===== src/rtl/car_motion_ctrl.sv =====
// rtl/car_motion_ctrl.sv - elevator car motion controller: call latching, floor-by-floor travel, door handshake
//
// Ports:
//   clk, reset (sync, active-high), enable (clock enable; 0 holds all state)
//   doorState          1 = door OPEN, 0 = CLOSE, read back from the door controller
//   internalButton     cabin buttons; [7:1] floor calls, [9:8] open/close (handled by the door side)
//   upButton/downButton hall calls; upButton[7] and downButton[1] do not exist physically
//   currentFloor       1..7
//   currentDirection   STOP=00, UP=10, DOWN=01
//   currentFloorButton {upPend, downPend} at the current floor
//   moving             high while travelling; holds the door controller in reset
//   cabPend/upPend/downPend latched calls
module car_motion_ctrl #(
    parameter int CLK_PER_FLOOR = 1000000000
) (
    input  logic       clk,
    input  logic       reset,
    input  logic       enable,
    input  logic       doorState,
    input  logic [9:1] internalButton,
    input  logic [7:1] upButton,
    input  logic [7:1] downButton,
    output logic [2:0] currentFloor,
    output logic [1:0] currentDirection,
    output logic [1:0] currentFloorButton,
    output logic       moving,
    output logic [7:1] cabPend,
    output logic [7:1] upPend,
    output logic [7:1] downPend
);
    localparam logic [1:0]  DIR_STOP = 2'b00;
    localparam logic [1:0]  DIR_UP   = 2'b10;
    localparam logic [1:0]  DIR_DOWN = 2'b01;
    localparam logic [31:0] TRAVEL   = 32'(CLK_PER_FLOOR);

    typedef enum logic [1:0] {IDLE, MOVE, DOOR_OPEN, DOOR_CLOSE} state_t;
    state_t state, state_next;

    // Call vectors are indexed by floor number; bit 0 has no floor and stays 0.
    logic [7:0]  cab_q, up_q, down_q;
    logic [7:0]  cab_d, up_d, down_d;
    logic [2:0]  floor_q, floor_d;
    logic [1:0]  dir_q, dir_d;
    logic [31:0] count_q, count_d;

    logic [7:0] any_q, here_hot, arrive_hot, clear_hot;
    logic [2:0] arrive_floor;
    logic [1:0] idle_dir, choice_dir;
    logic       here, above, below, door_clear;
    logic       stop_cab, stop_dir, stop_hall, further;

    logic unused_buttons;
    assign unused_buttons = &{1'b0, internalButton[9:8], upButton[7], downButton[1]};

    function automatic logic [7:0] onehot(input logic [2:0] f);
        return 8'd1 << f;
    endfunction

    function automatic logic [7:0] mask_above(input logic [2:0] f);
        case (f)
            3'd0:    return 8'hFE;
            3'd1:    return 8'hFC;
            3'd2:    return 8'hF8;
            3'd3:    return 8'hF0;
            3'd4:    return 8'hE0;
            3'd5:    return 8'hC0;
            3'd6:    return 8'h80;
            default: return 8'h00;
        endcase
    endfunction

    function automatic logic [7:0] mask_below(input logic [2:0] f);
        return onehot(f) - 8'd1;
    endfunction

    // Request summaries used by both the idle decision and the arrival check.
    always_comb begin
        any_q    = cab_q | up_q | down_q;
        here_hot = onehot(floor_q);
        here     = |(any_q & here_hot);
        above    = |(any_q & mask_above(floor_q));
        below    = |(any_q & mask_below(floor_q));

        // Clamped so the car can never step outside 1..7.
        arrive_floor = floor_q;
        if (dir_q == DIR_UP && floor_q != 3'd7) begin
            arrive_floor = floor_q + 3'd1;
        end else if (dir_q == DIR_DOWN && floor_q != 3'd1) begin
            arrive_floor = floor_q - 3'd1;
        end
        arrive_hot = onehot(arrive_floor);
        stop_cab   = |(cab_q & arrive_hot);
        stop_dir   = (dir_q == DIR_UP) ? |(up_q & arrive_hot) : |(down_q & arrive_hot);
        stop_hall  = |((up_q | down_q) & arrive_hot);
        further    = (dir_q == DIR_UP) ? |(any_q & mask_above(arrive_floor))
                                       : |(any_q & mask_below(arrive_floor));

        if (dir_q != DIR_STOP && (|(cab_q & here_hot) ||
                ((dir_q == DIR_UP) ? |(up_q & here_hot) : |(down_q & here_hot)))) begin
            idle_dir = dir_q;
        end else if (|(up_q & here_hot)) begin
            idle_dir = DIR_UP;
        end else if (|(down_q & here_hot)) begin
            idle_dir = DIR_DOWN;
        end else begin
            idle_dir = (floor_q == 3'd7) ? DIR_DOWN : DIR_UP;
        end

        case (dir_q)
            DIR_UP:   choice_dir = above ? DIR_UP : DIR_DOWN;
            DIR_DOWN: choice_dir = below ? DIR_DOWN : DIR_UP;
            default:  choice_dir = above ? DIR_UP : DIR_DOWN;
        endcase

        // Clearing beats a simultaneous press on the same bit.
        door_clear = (state == DOOR_OPEN || state == DOOR_CLOSE) && doorState;
        clear_hot  = door_clear ? here_hot : 8'h00;
        cab_d  = (cab_q  | {internalButton[7:1], 1'b0}) & ~clear_hot;
        up_d   = (up_q   | {1'b0, upButton[6:1], 1'b0}) & ~((dir_q == DIR_UP)   ? clear_hot : 8'h00);
        down_d = (down_q | {downButton[7:2], 2'b00})    & ~((dir_q == DIR_DOWN) ? clear_hot : 8'h00);
    end

    always_ff @(posedge clk) begin
        if (reset) begin
            state <= IDLE;
        end else if (enable) begin
            state <= state_next;
        end
    end

    always_comb begin
        state_next = state;
        floor_d    = floor_q;
        dir_d      = dir_q;
        count_d    = count_q;
        case (state)
            IDLE: begin
                if (here) begin
                    dir_d      = idle_dir;
                    state_next = DOOR_OPEN;
                end else if (above || below) begin
                    dir_d      = choice_dir;
                    count_d    = TRAVEL;
                    state_next = MOVE;
                end else begin
                    dir_d = DIR_STOP;
                end
            end
            MOVE: begin
                if (count_q == 32'd1) begin
                    floor_d = arrive_floor;
                    if (stop_cab || stop_dir) begin
                        state_next = DOOR_OPEN;
                    end else if (!further && stop_hall) begin
                        // Only the opposite hall call is waiting here: turn around to serve it.
                        dir_d      = (dir_q == DIR_UP) ? DIR_DOWN : DIR_UP;
                        state_next = DOOR_OPEN;
                    end else if (!further) begin
                        state_next = IDLE;
                    end else begin
                        count_d = TRAVEL;
                    end
                end else begin
                    count_d = count_q - 32'd1;
                end
            end
            DOOR_OPEN: begin
                if (doorState) begin
                    state_next = DOOR_CLOSE;
                end
            end
            DOOR_CLOSE: begin
                if (!doorState) begin
                    state_next = IDLE;
                end
            end
            default: state_next = IDLE;
        endcase
    end

    always_ff @(posedge clk) begin
        if (reset) begin
            floor_q <= 3'd1;
            dir_q   <= DIR_STOP;
            count_q <= 32'd0;
            cab_q   <= 8'h00;
            up_q    <= 8'h00;
            down_q  <= 8'h00;
        end else if (enable) begin
            floor_q <= floor_d;
            dir_q   <= dir_d;
            count_q <= count_d;
            cab_q   <= cab_d;
            up_q    <= up_d;
            down_q  <= down_d;
        end
    end

    always_comb begin
        moving             = (state == MOVE);
        currentFloor       = floor_q;
        currentDirection   = dir_q;
        currentFloorButton = {|(up_q & here_hot), |(down_q & here_hot)};
        cabPend            = cab_q[7:1];
        upPend             = up_q[7:1];
        downPend           = down_q[7:1];
    end
endmodule


===== config.mk =====
export PLATFORM = ihp-sg13g2
export DESIGN_NAME = car_motion_ctrl
export DESIGN_NICKNAME = d
export VERILOG_FILES = /design/src/rtl/car_motion_ctrl.sv
export SDC_FILE = /design/constraint.sdc
export NUM_CORES = 1
export LEC_CHECK = 0
export ABC_AREA = 1
export BUFFER_PORTS_ARGS = -buffer_cell sg13g2_buf_4
export CAP_MARGIN = 20
export CORE_ASPECT_RATIO = 2
export CORE_MARGIN = 20
export CORE_UTILIZATION = 54
export DETAILED_ROUTE_END_ITERATION = 6
export HOLD_SLACK_MARGIN = 0.12
export PLACE_DENSITY = 0.76
export SKIP_LAST_GASP = 1
export SLEW_MARGIN = 20
export SYNTH_ARGS = -nofsm -noshare
export SYNTH_HDL_FRONTEND = slang
export SYNTH_SLANG_ARGS = --single-unit
export TNS_END_PERCENT = 50

===== constraint.sdc =====
create_clock -name clk -period 1.75 [get_ports clk]
set_clock_uncertainty 0.15 [all_clocks]
set_input_delay 0.0875 -clock clk [delete_from_list [all_inputs] [get_ports clk]]
set_output_delay 0.0875 -clock clk [all_outputs]
set_load 0.1 [all_outputs]

---- After elaboration in Yosys (flattened, before gate mapping) ----
Index checks and enable logic that the tools add are counted.
Widths: inputs -> output; s select.
storage, ports and cells
  input port bits ......................... 27
  output and inout port bits .............. 29
  register bits ........................... 63
operators by class
  $add $sub $neg .......................... 5
  reduce and logical (&&, ||, !) cells .... 31
  mux-type cells .......................... 40
  bitwise logic cells ..................... 24
  shift-type cells ........................ 2
  eq/ne operators ......................... 34
operators by type and width
  operator               number
  $mux 32                6
  $and 8x8->8            15
  $pmux 8 s7             2
  $reduce_or 8->1        12
  $pmux 32 s2            1
  $mux 2                 21
  $or 8x8->8             5
  $eq 32x1->1 const B    1
  $sub 32x1->32 const B  1
  $mux 8                 3
  $not 8->8              3
  $eq 3x3->1 const B     7
  $ne 3x3->1 const B     6
  $shl 1x3->8 const A    2
  $sub 8x1->8 const B    2
  $eq 3x2->1 const B     4
  $reduce_and 6->1       2
  $ne 2x2->1 const B     5
  $or 8x7->8             1
  $pmux 2 s4             1
  $reduce_and 7->1       1
  $eq 2x2->1 const B     3
  $eq 3x1->1 const B     2
  $logic_not 3->1        2
  other kinds (15)       28

---- Longest topological paths before layout ----
Gate-level depths: netlist (run 1).
  depth after elaboration ................. 15
  mapped depth ............................ 22
  gate-level depth less buffers ........... 20

---- Worst setup path after synthesis (run 1) ----
OpenSTA, ideal clock, no wires.
  path type ............................... reg2reg
  start ................................... register floor_q[2], in the netlist currentFloor[2]
  end ..................................... register count_q[28]
  slack ................................... -0.563 ns
  cell stages (with the launch flop) ...... 21
  data required time ...................... 1.479 ns
  data arrival time ....................... 2.042 ns
  buffers on the path ..................... 4
  library setup time ...................... 0.121 ns
  period minus slack after synthesis ...... 2.313 ns
  cell sequence ........................... dfrbpq_1 > buf_2 > inv_2 > nor3_2 > nand2_1 > nand2_1 > nand2_1 > nand2_2 > buf_2 > nand3_1 > o21ai_1 > nor3_1 > nor2_1 > nand3_1 > nand2_2 > nand2_2 > inv_2 > buf_8 > buf_8 > nor2_1 > nor2_1
on the way
  longest elaborated chain between the ends .. 13
  elaborated cells on any way between the ends .. 58
  classes of those cells .................. add/sub (4); eq/ne (19); shift (2); mux (6); bitwise (9); reduce/logical (18)
RTL lines
  element                                               line  RTL
  start, declared                                       42    logic [2:0] floor_q, floor_d;
  start signal, assigned                                190   floor_q <= floor_d;
  branches (longest 12 deep; another with $sub 8x1->8)  -
  $reduce_and 7->1 (no source line) *                   -
  end signal, assigned                                  192   count_q <= count_d;
  end, declared                                         44    logic [31:0] count_q, count_d;
Every way passes the cells marked *.
A chain may end at the register's enable or synchronous reset.

---- Worst setup path in the final report (run 1) ----
  start ................................... register count_q[16]
  end ..................................... register count_q[20]
on the way
  longest elaborated chain between the ends .. 3
  elaborated cells on any way between the ends .. 8
  classes of those cells .................. add/sub (1); eq/ne (4); mux (2); reduce/logical (1)
RTL lines
  element                                          line
  $sub 32x1->32 or $eq 32x1->1 (tied branches)     164, 150
  $mux 32 or $ne 3x3->1 (tied branches)            -
  $pmux 32 s2 or $reduce_and 7->1 (tied branches)  -
Several ways; a longest one is shown, not always the timed one.

==> results of run 1 <==
==> registers in the layout, indices dropped and copies added, names as in the netlist <==
register          cells
cab_q                 8
count_q              32
currentDirection      2
currentFloor          3
down_q                8
state                 2
up_q                  8
==> path summary, 6_finish.rpt <==
kind                            depth (start not counted)        start  slack (ns)           to
worst max register to register                         22  count_q[16]       -0.54  count_q[20]
worst min-delay path                                    2  count_q[22]        0.17  count_q[22]
worst min register to register                          2  count_q[22]        0.17  count_q[22]
worst max-delay path                                   22  count_q[16]       -0.54  count_q[20]
==> what timing repair did <==
action / CTS / global route
endpoints found under the hold margin: 32 / 0
resized for setup: 20 / 73
pin swaps: 10 / 46
hold buffers: 25 / 0
setup endpoints to repair: 41 / 44
setup buffers: 24 / 33
==> routing by layer <==
metal,GRT usage [%],vias to the layer above,wire length (um)
Metal1,-,3130,-
Metal2,37.3,3168,14500
Metal3,14.0,720,8720
Metal5,0,-,125
Metal4,4.86,33,6500
==> placed cells by master, fill, tap and decap left out, types with 14 or more instances in the layout <==
cell and n:
buf_1 241, nand2_1 110, nor2_1 95, nand3_1 70, tiehi 63, inv_1 61, dfrbpq_1 58, buf_4 54
nor2_2 53, a21oi_1 46, nor3_1 36, nand2_2 34, o21ai_1 29, dlygate4sd3_1 25, buf_16 22, buf_8 21
buf_2 14
==> where the power goes <==
part / total, mW / switching [mW] / internal [mW]
clock network: 2.05 / 0.597 / 1.45
logic: 2.02 / 1.20 / 0.826
registers: 2.23 / 0.0775 / 2.15
==> worst min-delay path, stage by stage, from the launching register on <==
cell and delay, ns:
dfrbpq_1 0.19, nor2_2 0.07, nor2_2 0.03
==> kinds of logic after synthesis <==
family	share of synthesized area (%)
AO/OA/AOI/OAI	10.9
XOR/XNOR	0.849
other	0.0849
AND/OR/NAND/NOR	42.7
buffers and inverters	9.34
flip-flops	36.1
==> stage by stage <==
stage / TNS (ns) / instance area, sq um / hold slack [ns] / worst slack [ns] / utilization [%]
2_1_floorplan: -9.14 / 9120 / 0.0637 / -0.312 / -
3_3_place_gp: -10.04 / 11300 / 0.114 / -0.296 / 73.4
3_5_place_dp: -13.01 / 11300 / 0.113 / -0.382 / 73.4
4_1_cts: -12.03 / 12800 / 0.169 / -0.332 / 83.5
5_1_grt: -23.13 / 13500 / 0.182 / -0.675 / 87.7
6_report: -17.56 / 13500 / 0.166 / -0.537 / 87.7
==> area by class of cell <==
type / instances / area [sq um]
timing repair buffer: 347 / 3720
clock inverter: 1 / 5.44
multi-input combinational: 547 / 4940
inverter: 68 / 406
tie: 63 / 457
fill: 501 / 1890
sequential: 63 / 3100
clock buffer: 30 / 844
==> impl_results.md, run 1 <==
- Outcome: finished, violations left
- Failing checks: max-fanout violations, negative setup slack
- Vias per cell: 6.30
- Initial DRC count: 692
- Minimum clock period: 2.29 ns
- TritonCTS Buffers: 17
- Inserted Diodes: 0
- Placed Cells: 1010
- Layout cell share with drive strength beyond 1: 19.8%
- Initial antenna violation count: 0
- Syn_area_per_cell: 11.8 sq um
- Ys Warns: 1
- Hold WC Path Type: reg -> reg
- Post-DP HPWL: 19800 um
- FMAX: 437 MHz
- Required @ worst endpoint: 1.78 ns
- Worst Path Buf+Inv: 14
- Placer Congestion: 0.509
- Prevailing post-synth register cell: dfrbpq_1
- First-pass GRT wire length: 40700 um
- Synthesized cell area: 0.00855 sq mm
- N_taps: 0
- Final period util: 131%
- CP max stage delay: 0.18 ns
- Die area: 0.0281 sq mm
- Post-Syn Instances: 727
- Rel. slew slack: 87.9%
- Max cap viols: 0
- Max H-tree Level: 4
- Die Y: 218 um
- Starting Density: 55.6%
- Vias in the first global route: 6010
- Core ar.: 0.0154 sq mm
- DRC viols: 0
- Total wire length: 29800 um
- P_leak: 254 nW
- Final ANT Viol Nets: 0
- Synth unique cells: 33
- Cell mode on critical path: buf_1
- P&R area growth vs syn: 57.6%
- Count leader, synth: nor2_1
- Yosys reg bits: 63
- Clk buf depth: 2
- RSZ-0062 raised after global routing: true
- Critical path, cell by cell: nor2_1, nand3_1, buf_1, buf_1, buf_1, buf_1, buf_1, buf_1, buf_1, buf_1, buf_1, buf_1, buf_1, buf_1, buf_1, buf_1, nor2_2, nor2b_1, nor3_1, nand3_1, nand2_1, nor2_1
- Worst Setup Path Type: reg -> reg
- Total gr overflow: 0
- DIE WIDTH: 129 um
- WP data arrival: 2.32 ns
- Largest net degree at the start of global routing: 17
- Clock Tree Root: buf_8
- Crit end category: flip-flop
- Yosys top cell by area: dfrbpq_1
- Max VDD drop: 27.5 mV
- Final hold violation count: 0
- Cell Pwr Density: 468 mW/mm^2
- Slew Limit Fails: 0
- Setup WS post-layout: -0.537 ns
- CP Launch Type: flip-flop
- I/O pin total: 56
- PortBufs: 51
- Seq/Total Area, Yosys: 36.1%
- Vias: 7051
- Worst path slowest cell: dfrbpq_1
- Clock-pin slew on the worst setup and hold paths: 0.03 ns
- Final nets: 1134
- CTS tree: built
- Design Power: 6.30 mW
- Finished Layout Cells: 1119
- GRT Util Overall: 13.3%
- Row cnt: 46
- Post-synth top area share: 36.1%
- Pre-antenna DRT Iters: 5
- Num Clock Sinks: 63
- Largest cells by area after synthesis: dfrbpq_1 36%, nor2_1 12%, nand2_1 11%
- Worst skew pair latency: 0.30 ns
- Post-DR wirelength/cell: 26.7 um
- Slew of the pin with the lowest slew margin: 0.303 ns
- Cell family with most CP delay: buffers and inverters
- Final setup vio count: 42
- Critical Path Fanout Max: 2
- Max-fanout violation count: 1
- Top cells by count, synth: 138 x nor2_1, 135 x nand2_1, 70 x nand3_1
(Power assumes the default switching activity.)
==> inputs of run 2 (changes only) <==
--- a/config.mk
+++ b/config.mk
@@ -10,10 +10,11 @@
 export CAP_MARGIN = 20
 export CORE_ASPECT_RATIO = 2
 export CORE_MARGIN = 20
-export CORE_UTILIZATION = 54
+export CORE_UTILIZATION = 40
+export CTS_CLUSTER_SIZE = 8
 export DETAILED_ROUTE_END_ITERATION = 6
 export HOLD_SLACK_MARGIN = 0.12
-export PLACE_DENSITY = 0.76
+export PLACE_DENSITY = 0.58
 export SKIP_LAST_GASP = 1
 export SLEW_MARGIN = 20
 export SYNTH_ARGS = -nofsm -noshare
==> constraint.sdc (replaced) <==
create_clock -name clk -period 1.75 [get_ports clk]
set_clock_uncertainty 0.15 [all_clocks]
set_input_delay 0.0875 -clock clk [delete_from_list [all_inputs] [get_ports clk]]
set_output_delay 0.0875 -clock clk [all_outputs]
set_load 0.02 [all_outputs]
==> impl_results.md, run 2 (synthesis results as in run 1) <==
- Slew of the pin with the lowest slew margin: 0.306 ns (was 0.303 ns)
- Outcome: finished, violations left (unchanged)
- Clk buf depth: 2 (unchanged)
- Max-fanout violation count: 1 (unchanged)
- FMAX: 448 MHz (was 437 MHz)
- PortBufs: 51 (unchanged)
- TritonCTS Buffers: 17 (unchanged)
- Largest net degree at the start of global routing: 17 (unchanged)
- Comb pwr share: 28.4% (was 32.1%)
- Final period util: 128% (was 131%)
- Setup WS post-layout: -0.484 ns (was -0.537 ns)
- DIE WIDTH: 143 um (was 129 um)
- Max cap viols: 0 (unchanged)
- Routed wl Metal4: 3700 um (was 6500 um)
- Required @ worst endpoint: 1.78 ns (about the same)
- Max VDD drop: 19.7 mV (was 27.5 mV)
- I/O pin total: 56 (unchanged)
- GRT Util Overall: 10.3% (was 13.3%)
- Initial DRC count: 552 (was 692)
- Post-DR wirelength/cell: 23.7 um (was 26.7 um)
- Placed Cells: 1016 (was 1010)
- Hold WC Path Type: reg -> reg (unchanged)
- Num Clock Sinks: 63 (unchanged)
- Vias in the first global route: 5807 (was 6010)
- Share of power burned in registers: 37.3% (was 35.4%)
- Cell mode on critical path: nand2_2 (was buf_1)
- Failing checks: max-fanout violations, negative setup slack (unchanged)
- NetSw: 1.61 mW (was 1.87 mW)
- Layout cell share with drive strength beyond 1: 21.1% (was 19.8%)
- Critical path, cell by cell: buf_8, nor3_2, nand2_2, buf_2, nand2_2, nand2_2, nand2_2, buf_8, nand3_1, o21ai_1, nor2_2, nand2_2, a21oi_2, nand3_1, nand2_2, buf_8, buf_16, nand3_1, nand2_1, nor2_2 (was nor2_1, nand3_1, buf_1, buf_1, buf_1, buf_1, buf_1, buf_1, buf_1, buf_1, buf_1, buf_1, buf_1, buf_1, buf_1, buf_1, nor2_2, nor2b_1, nor3_1, nand3_1, nand2_1, nor2_1)
- CP Launch Type: flip-flop (unchanged)
- Fillers: 1131 (was 501)
- Reg2reg end: count_q[5] (was count_q[20])
- Clock Tree Root: buf_8 (unchanged)
- Rel. slew slack: 87.8% (was 87.9%)
- Worst path slowest cell: dfrbpq_2 (was dfrbpq_1)
- Total gr overflow: 0 (unchanged)
- Final ANT Viol Nets: 0 (unchanged)
- Cell Pwr Density: 448 mW/mm^2 (was 468 mW/mm^2)
- Max H-tree Level: 4 (unchanged)
- Pre-antenna DRT Iters: 4 (was 5)
- P_leak: 541 nW (was 254 nW)
- Area post-placement: 0.0111 sq mm (was 0.0113 sq mm)
- DRC viols: 0 (unchanged)
- Clock-pin slew on the worst setup and hold paths: 0.03 ns (about the same)
- Post-DP HPWL: 20400 um (was 19800 um)
- Routed wl Metal3: 8050 um (was 8720 um)
- Worst Setup Path Type: reg -> reg (unchanged)
- Total wire length: 26300 um (was 29800 um)
- Final instance area: 0.0133 sq mm (was 0.0135 sq mm)
- Max reg flops: 32 (unchanged)
- Most common cell after layout, fill and taps aside: buf_1 (unchanged)
- Worst reg2reg setup slack: -0.48 ns (was -0.54 ns)
- Cell family with most CP delay: simple AND/OR/NAND/NOR gates (was buffers and inverters)
- Inserted Diodes: 0 (unchanged)
- Starting Density: 41.5% (was 55.6%)
- N_taps: 0 (unchanged)
- Cell Int Power: 4.34 mW (was 4.43 mW)
- CTS tree: built (unchanged)
- CP max stage delay: 0.20 ns (was 0.18 ns)
- Placer Congestion: 0.496 (was 0.509)
- Hold depth: 2 (unchanged)
- Die area: 0.0354 sq mm (was 0.0281 sq mm)
- First-pass GRT wire length: 39900 um (was 40700 um)
- Core ar.: 0.0206 sq mm (was 0.0154 sq mm)
- Worst hold endpoint: count_q[22] (unchanged)
- Most flop-heavy register: count_q (unchanged)
- Initial antenna violation count: 0 (unchanged)
- Final setup vio count: 42 (unchanged)
- Multi-input logic area: 0.00501 sq mm (was 0.00494 sq mm)
- Critical Path Fanout Max: 6 (was 2)
- Die Y: 247 um (was 218 um)
- Slew Limit Fails: 0 (unchanged)
- Minimum clock period: 2.23 ns (was 2.29 ns)
- Final nets: 1127 (was 1134)
- Sw Share: 27.1% (was 29.7%)
- Clock power share: 34.3% (was 32.5%)
- Worst skew pair latency: 0.30 ns (about the same)
- Final hold violation count: 0 (unchanged)
- Crit end category: flip-flop (unchanged)
- Finished Layout Cells: 1111 (was 1119)
- Worst Path Buf+Inv: 5 (was 14)
- Vias per cell: 5.62 (was 6.30)
- Row cnt: 53 (was 46)
- R2R cell count: 20 (was 22)
- Reg2Reg Launch Point: currentFloor[1] (was count_q[16])
- Wire length on Metal2: 14600 um (was 14500 um)
- P&R area growth vs syn: 55.5% (was 57.6%)
- RSZ-0062 raised after global routing: true (unchanged)
- Worst slack, placed: -0.525 ns (was -0.382 ns)
- Min-delay src: count_q[22] (unchanged)
- Vias: 6245 (was 7051)
- Register area: 0.00310 sq mm (unchanged)
- Most frequent cells in the layout: 236 x buf_1, 114 x nand2_1, 87 x nor2_1 (was 241 x buf_1, 110 x nand2_1, 95 x nor2_1)
- WP data arrival: 2.26 ns (was 2.32 ns)
run 2: changes by cell type in the layout (fill, tap and decap cells not counted), sizes merged:
cell / previous run / this run
dlygate4sd3: 25 / 22
buf: 352 / 347
run 2: power by group through the flow:
stage                     clock network, mW  registers, mW  logic (mW)
after detailed placement                  0           2.24        1.38
after floorplan                           0           2.24       0.788
after global routing                   2.13           2.24        1.85
final                                  2.04           2.22        1.69
after CTS                              2.07           2.22        1.50
after global placement                    0           2.23        1.36
run 2: what timing repair did:
action / 4_1_cts / 5_1_grt
gates resized for setup: 50 / 74
hold endpoints to repair: 29 / 0
hold buffers: 22 / 0
endpoints found under the setup margin: 41 / 43
pin swaps: 35 / 43
setup buffers: 32 / 17
run 2: final cells by class:
type / count / area share (%)
tie: 63 / 3.44
timing repair buffer: 340 / 26.2
multi-input combinational: 547 / 37.7
clock inverter: 1 / 0.0410
inverter: 68 / 3.04
clock buffer: 29 / 6.29
sequential: 63 / 23.3
run 2: layer usage:
layer	GRT usage, %	part of all wire (%)	up-vias
Metal2	29.3	55	2784
Metal1	-	-	3125
Metal5	0	0.034	-
Metal3	11.1	31	330
Metal4	2.88	14	6
run 2: worst max-delay path by stage:
stage                        start           to  slack, ns  cells past startpoint
2_1_floorplan  currentDirection[1]  count_q[28]      -0.17                     20
3_3_place_gp       currentFloor[1]  count_q[11]      -0.44                     17
3_5_place_dp       currentFloor[1]  count_q[11]      -0.52                     19
4_1_cts        currentDirection[0]  count_q[17]      -0.34                     20
5_1_grt        currentDirection[0]  count_q[16]      -0.58                     20
6_report           currentFloor[1]   count_q[5]      -0.48                     20
run 2: stage by stage:
step / hold slack, ns / TNS, ns / power [mW] / utilization, %
after floorplan: 0.0637 / -4.35 / 3.03 / -
after global placement: 0.0916 / -15.17 / 3.59 / 54.0
after detailed placement: 0.100 / -17.56 / 3.61 / 54.0
after CTS: 0.154 / -12.30 / 5.78 / 62.3
after global routing: 0.157 / -21.37 / 6.22 / 64.6
final: 0.152 / -16.86 / 5.96 / 64.6
run 2: worst min-delay path, cell delays in order, from the launching register on:
cell and delay [ns]:
dfrbpq_1 0.18, nor2_2 0.06, nor2_2 0.03
==> inputs of run 3 (changes only) <==
--- a/config.mk
+++ b/config.mk
@@ -15,6 +15,7 @@
 export DETAILED_ROUTE_END_ITERATION = 6
 export HOLD_SLACK_MARGIN = 0.12
 export PLACE_DENSITY = 0.58
+export SKIP_CTS_REPAIR_TIMING = 1
 export SKIP_LAST_GASP = 1
 export SLEW_MARGIN = 20
 export SYNTH_ARGS = -nofsm -noshare
==> impl_results.md, run 3 (synthesis results as in run 1) <==
- Final hold violation count: 0 (unchanged)
- Inserted Diodes: 0 (unchanged)
- Register area: 0.00310 sq mm (unchanged)
- Initial antenna violation count: 0 (unchanged)
- FMAX: 465 MHz (was 448 MHz)
- Max VDD drop: 19.6 mV (was 19.7 mV)
- Outcome: finished, violations left (unchanged)
- Comb pwr share: 27.3% (was 28.4%)
- Final ANT Viol Nets: 0 (unchanged)
- Rel. slew slack: 87.2% (was 87.8%)
- Largest net degree at the start of global routing: 17 (unchanged)
- Most flop-heavy register: count_q (unchanged)
- RSZ-0062 raised after global routing: true (unchanged)
- Num Clock Sinks: 63 (unchanged)
- Worst skew pair latency: 0.30 ns (about the same)
- Row cnt: 53 (unchanged)
- Starting Density: 41.5% (unchanged)
- DIE WIDTH: 143 um (unchanged)
- Vias per cell: 5.56 (was 5.62)
- Final period util: 123% (was 128%)
- Final nets: 1097 (was 1127)
- Die area: 0.0354 sq mm (unchanged)
- Minimum clock period: 2.15 ns (was 2.23 ns)
- Total wire length: 25300 um (was 26300 um)
- Most common cell after layout, fill and taps aside: buf_1 (unchanged)
- PortBufs: 51 (unchanged)
- GRT Util Overall: 9.75% (was 10.3%)
- Cell Int Power: 4.30 mW (was 4.34 mW)
- Clk buf depth: 2 (unchanged)
- Slew of the pin with the lowest slew margin: 0.321 ns (was 0.306 ns)
- P_leak: 562 nW (was 541 nW)
- Hold WC Path Type: in -> reg (was reg -> reg)
- First-pass GRT wire length: 37700 um (was 39900 um)
- Routed wl Metal3: 7770 um (was 8050 um)
- Setup WS post-layout: -0.399 ns (was -0.484 ns)
- Max reg flops: 32 (unchanged)
- Design Power: 5.85 mW (was 5.96 mW)
- Multi-input logic area: 0.00484 sq mm (was 0.00501 sq mm)
- Hold Slack: 0.126 ns (was 0.152 ns)
- DRC viols: 0 (unchanged)
- Failing checks: max-fanout violations, negative setup slack (unchanged)
- Max cap viols: 0 (unchanged)
- Clock-pin slew on the worst setup and hold paths: 0.03 ns (about the same)
- Total gr overflow: 0 (unchanged)
- Required @ worst endpoint: 1.77 ns (was 1.78 ns)
- Final setup vio count: 41 (was 42)
- Post-DR wirelength/cell: 23.4 um (was 23.7 um)
- CTS tree: built (unchanged)
- TritonCTS Buffers: 17 (unchanged)
- WP data arrival: 2.17 ns (was 2.26 ns)
- Crit end category: flip-flop (unchanged)
- Vias in the first global route: 5522 (was 5807)
- Die Y: 247 um (unchanged)
- Share of power burned in registers: 38.0% (was 37.3%)
- Critical Path Fanout Max: 8 (was 6)
- Slew Limit Fails: 0 (unchanged)
- Max H-tree Level: 4 (unchanged)
- CP Launch Type: flip-flop (unchanged)
- I/O pin total: 56 (unchanged)
- Clock Tree Root: buf_8 (unchanged)
- Wire length on Metal2: 14100 um (was 14600 um)
- Vias: 6011 (was 6245)
- Sw Share: 26.6% (was 27.1%)
- Worst Setup Path Type: reg -> reg (unchanged)
- Layout cell share with drive strength beyond 1: 17.5% (was 21.1%)
- Core ar.: 0.0206 sq mm (unchanged)
- Post-Route Utilization: 62.4% (was 64.6%)
- Post-DP HPWL: 20400 um (unchanged)
- Most frequent cells in the layout: 213 x buf_1, 120 x nand2_1, 109 x nor2_1 (was 236 x buf_1, 114 x nand2_1, 87 x nor2_1)
- Max-fanout violation count: 1 (unchanged)
- P&R area growth vs syn: 50.2% (was 55.5%)
- Routed wl Metal4: 3440 um (was 3700 um)
- Initial DRC count: 445 (was 552)
- Fillers: 1160 (was 1131)
- NetSw: 1.56 mW (was 1.61 mW)
- N_taps: 0 (unchanged)
- Pre-antenna DRT Iters: 4 (unchanged)
- Clock power share: 34.8% (was 34.3%)
- Placer Congestion: 0.496 (unchanged)
- Cell Pwr Density: 456 mW/mm^2 (was 448 mW/mm^2)
run 3: cell types whose count changed in the layout (fill, tap and decap cells not counted), sizes merged:
cell,before,now
dlygate4sd3,22,21
buf,347,318
run 3: final timing paths:
check                           depth (start not counted)           to                 from  slack [ns]
worst min-delay path                                    6     state[0]            doorState        0.13
worst min register to register                          2  count_q[22]          count_q[22]        0.15
worst max-delay path                                   20   count_q[5]  currentDirection[0]       -0.40
worst max register to register                         20   count_q[5]  currentDirection[0]       -0.40
run 3: power by group through the flow:
stage          combinational [mW]  sequential [mW]  clock, mW
3_5_place_dp                 1.38             2.24          0
3_3_place_gp                 1.36             2.23          0
6_report                     1.59             2.22       2.04
5_1_grt                      1.76             2.23       2.13
2_1_floorplan               0.788             2.24          0
4_1_cts                      1.39             2.22       2.06
run 3: final cells by class:
| class | count | area share (%) |
|---|---|---|
| Clock inverter | 1 | 0.0424 |
| Timing Repair Buffer | 310 | 25.0 |
| Tie cell | 63 | 3.56 |
| Inverter | 68 | 3.12 |
| Clock buffer | 29 | 6.51 |
| Multi-Input combinational cell | 547 | 37.7 |
| Sequential cell | 63 | 24.1 |
run 3: layer usage:
layer,GRT usage [%],part of all wire [%],up-vias
Metal4,2.34,14,2
Metal5,0,0.0079,-
Metal3,10.6,31,315
Metal1,-,-,3059
Metal2,28.0,56,2635
run 3: critical path: stages, from the launching register on:
cell and delay [ns]:
dfrbpq_2 0.19, buf_8 0.08, nor2_2 0.08, buf_2 0.10, buf_8 0.07, nand2_2 0.06, nand2_1 0.06, nand2_2 0.12
buf_8 0.12, nand3_1 0.06, o21ai_1 0.10, nor2_2 0.08, nand2_2 0.07, a21oi_2 0.07, nand3_1 0.11, nand2_2 0.10
nand2_2 0.14, inv_8 0.08, buf_16 0.09, nor2_1 0.03, nor2_1 0.07
run 3: stage by stage:
stage	TNS (ns)	cells	instance area [sq um]	worst slack, ns
2_1_floorplan	-4.35	789	9040	-0.171
3_3_place_gp	-15.17	1016	11100	-0.442
3_5_place_dp	-17.56	1016	11100	-0.525
4_1_cts	-19.03	1046	12000	-0.562
5_1_grt	-20.24	1081	12800	-0.558
6_report	-13.62	1081	12800	-0.399
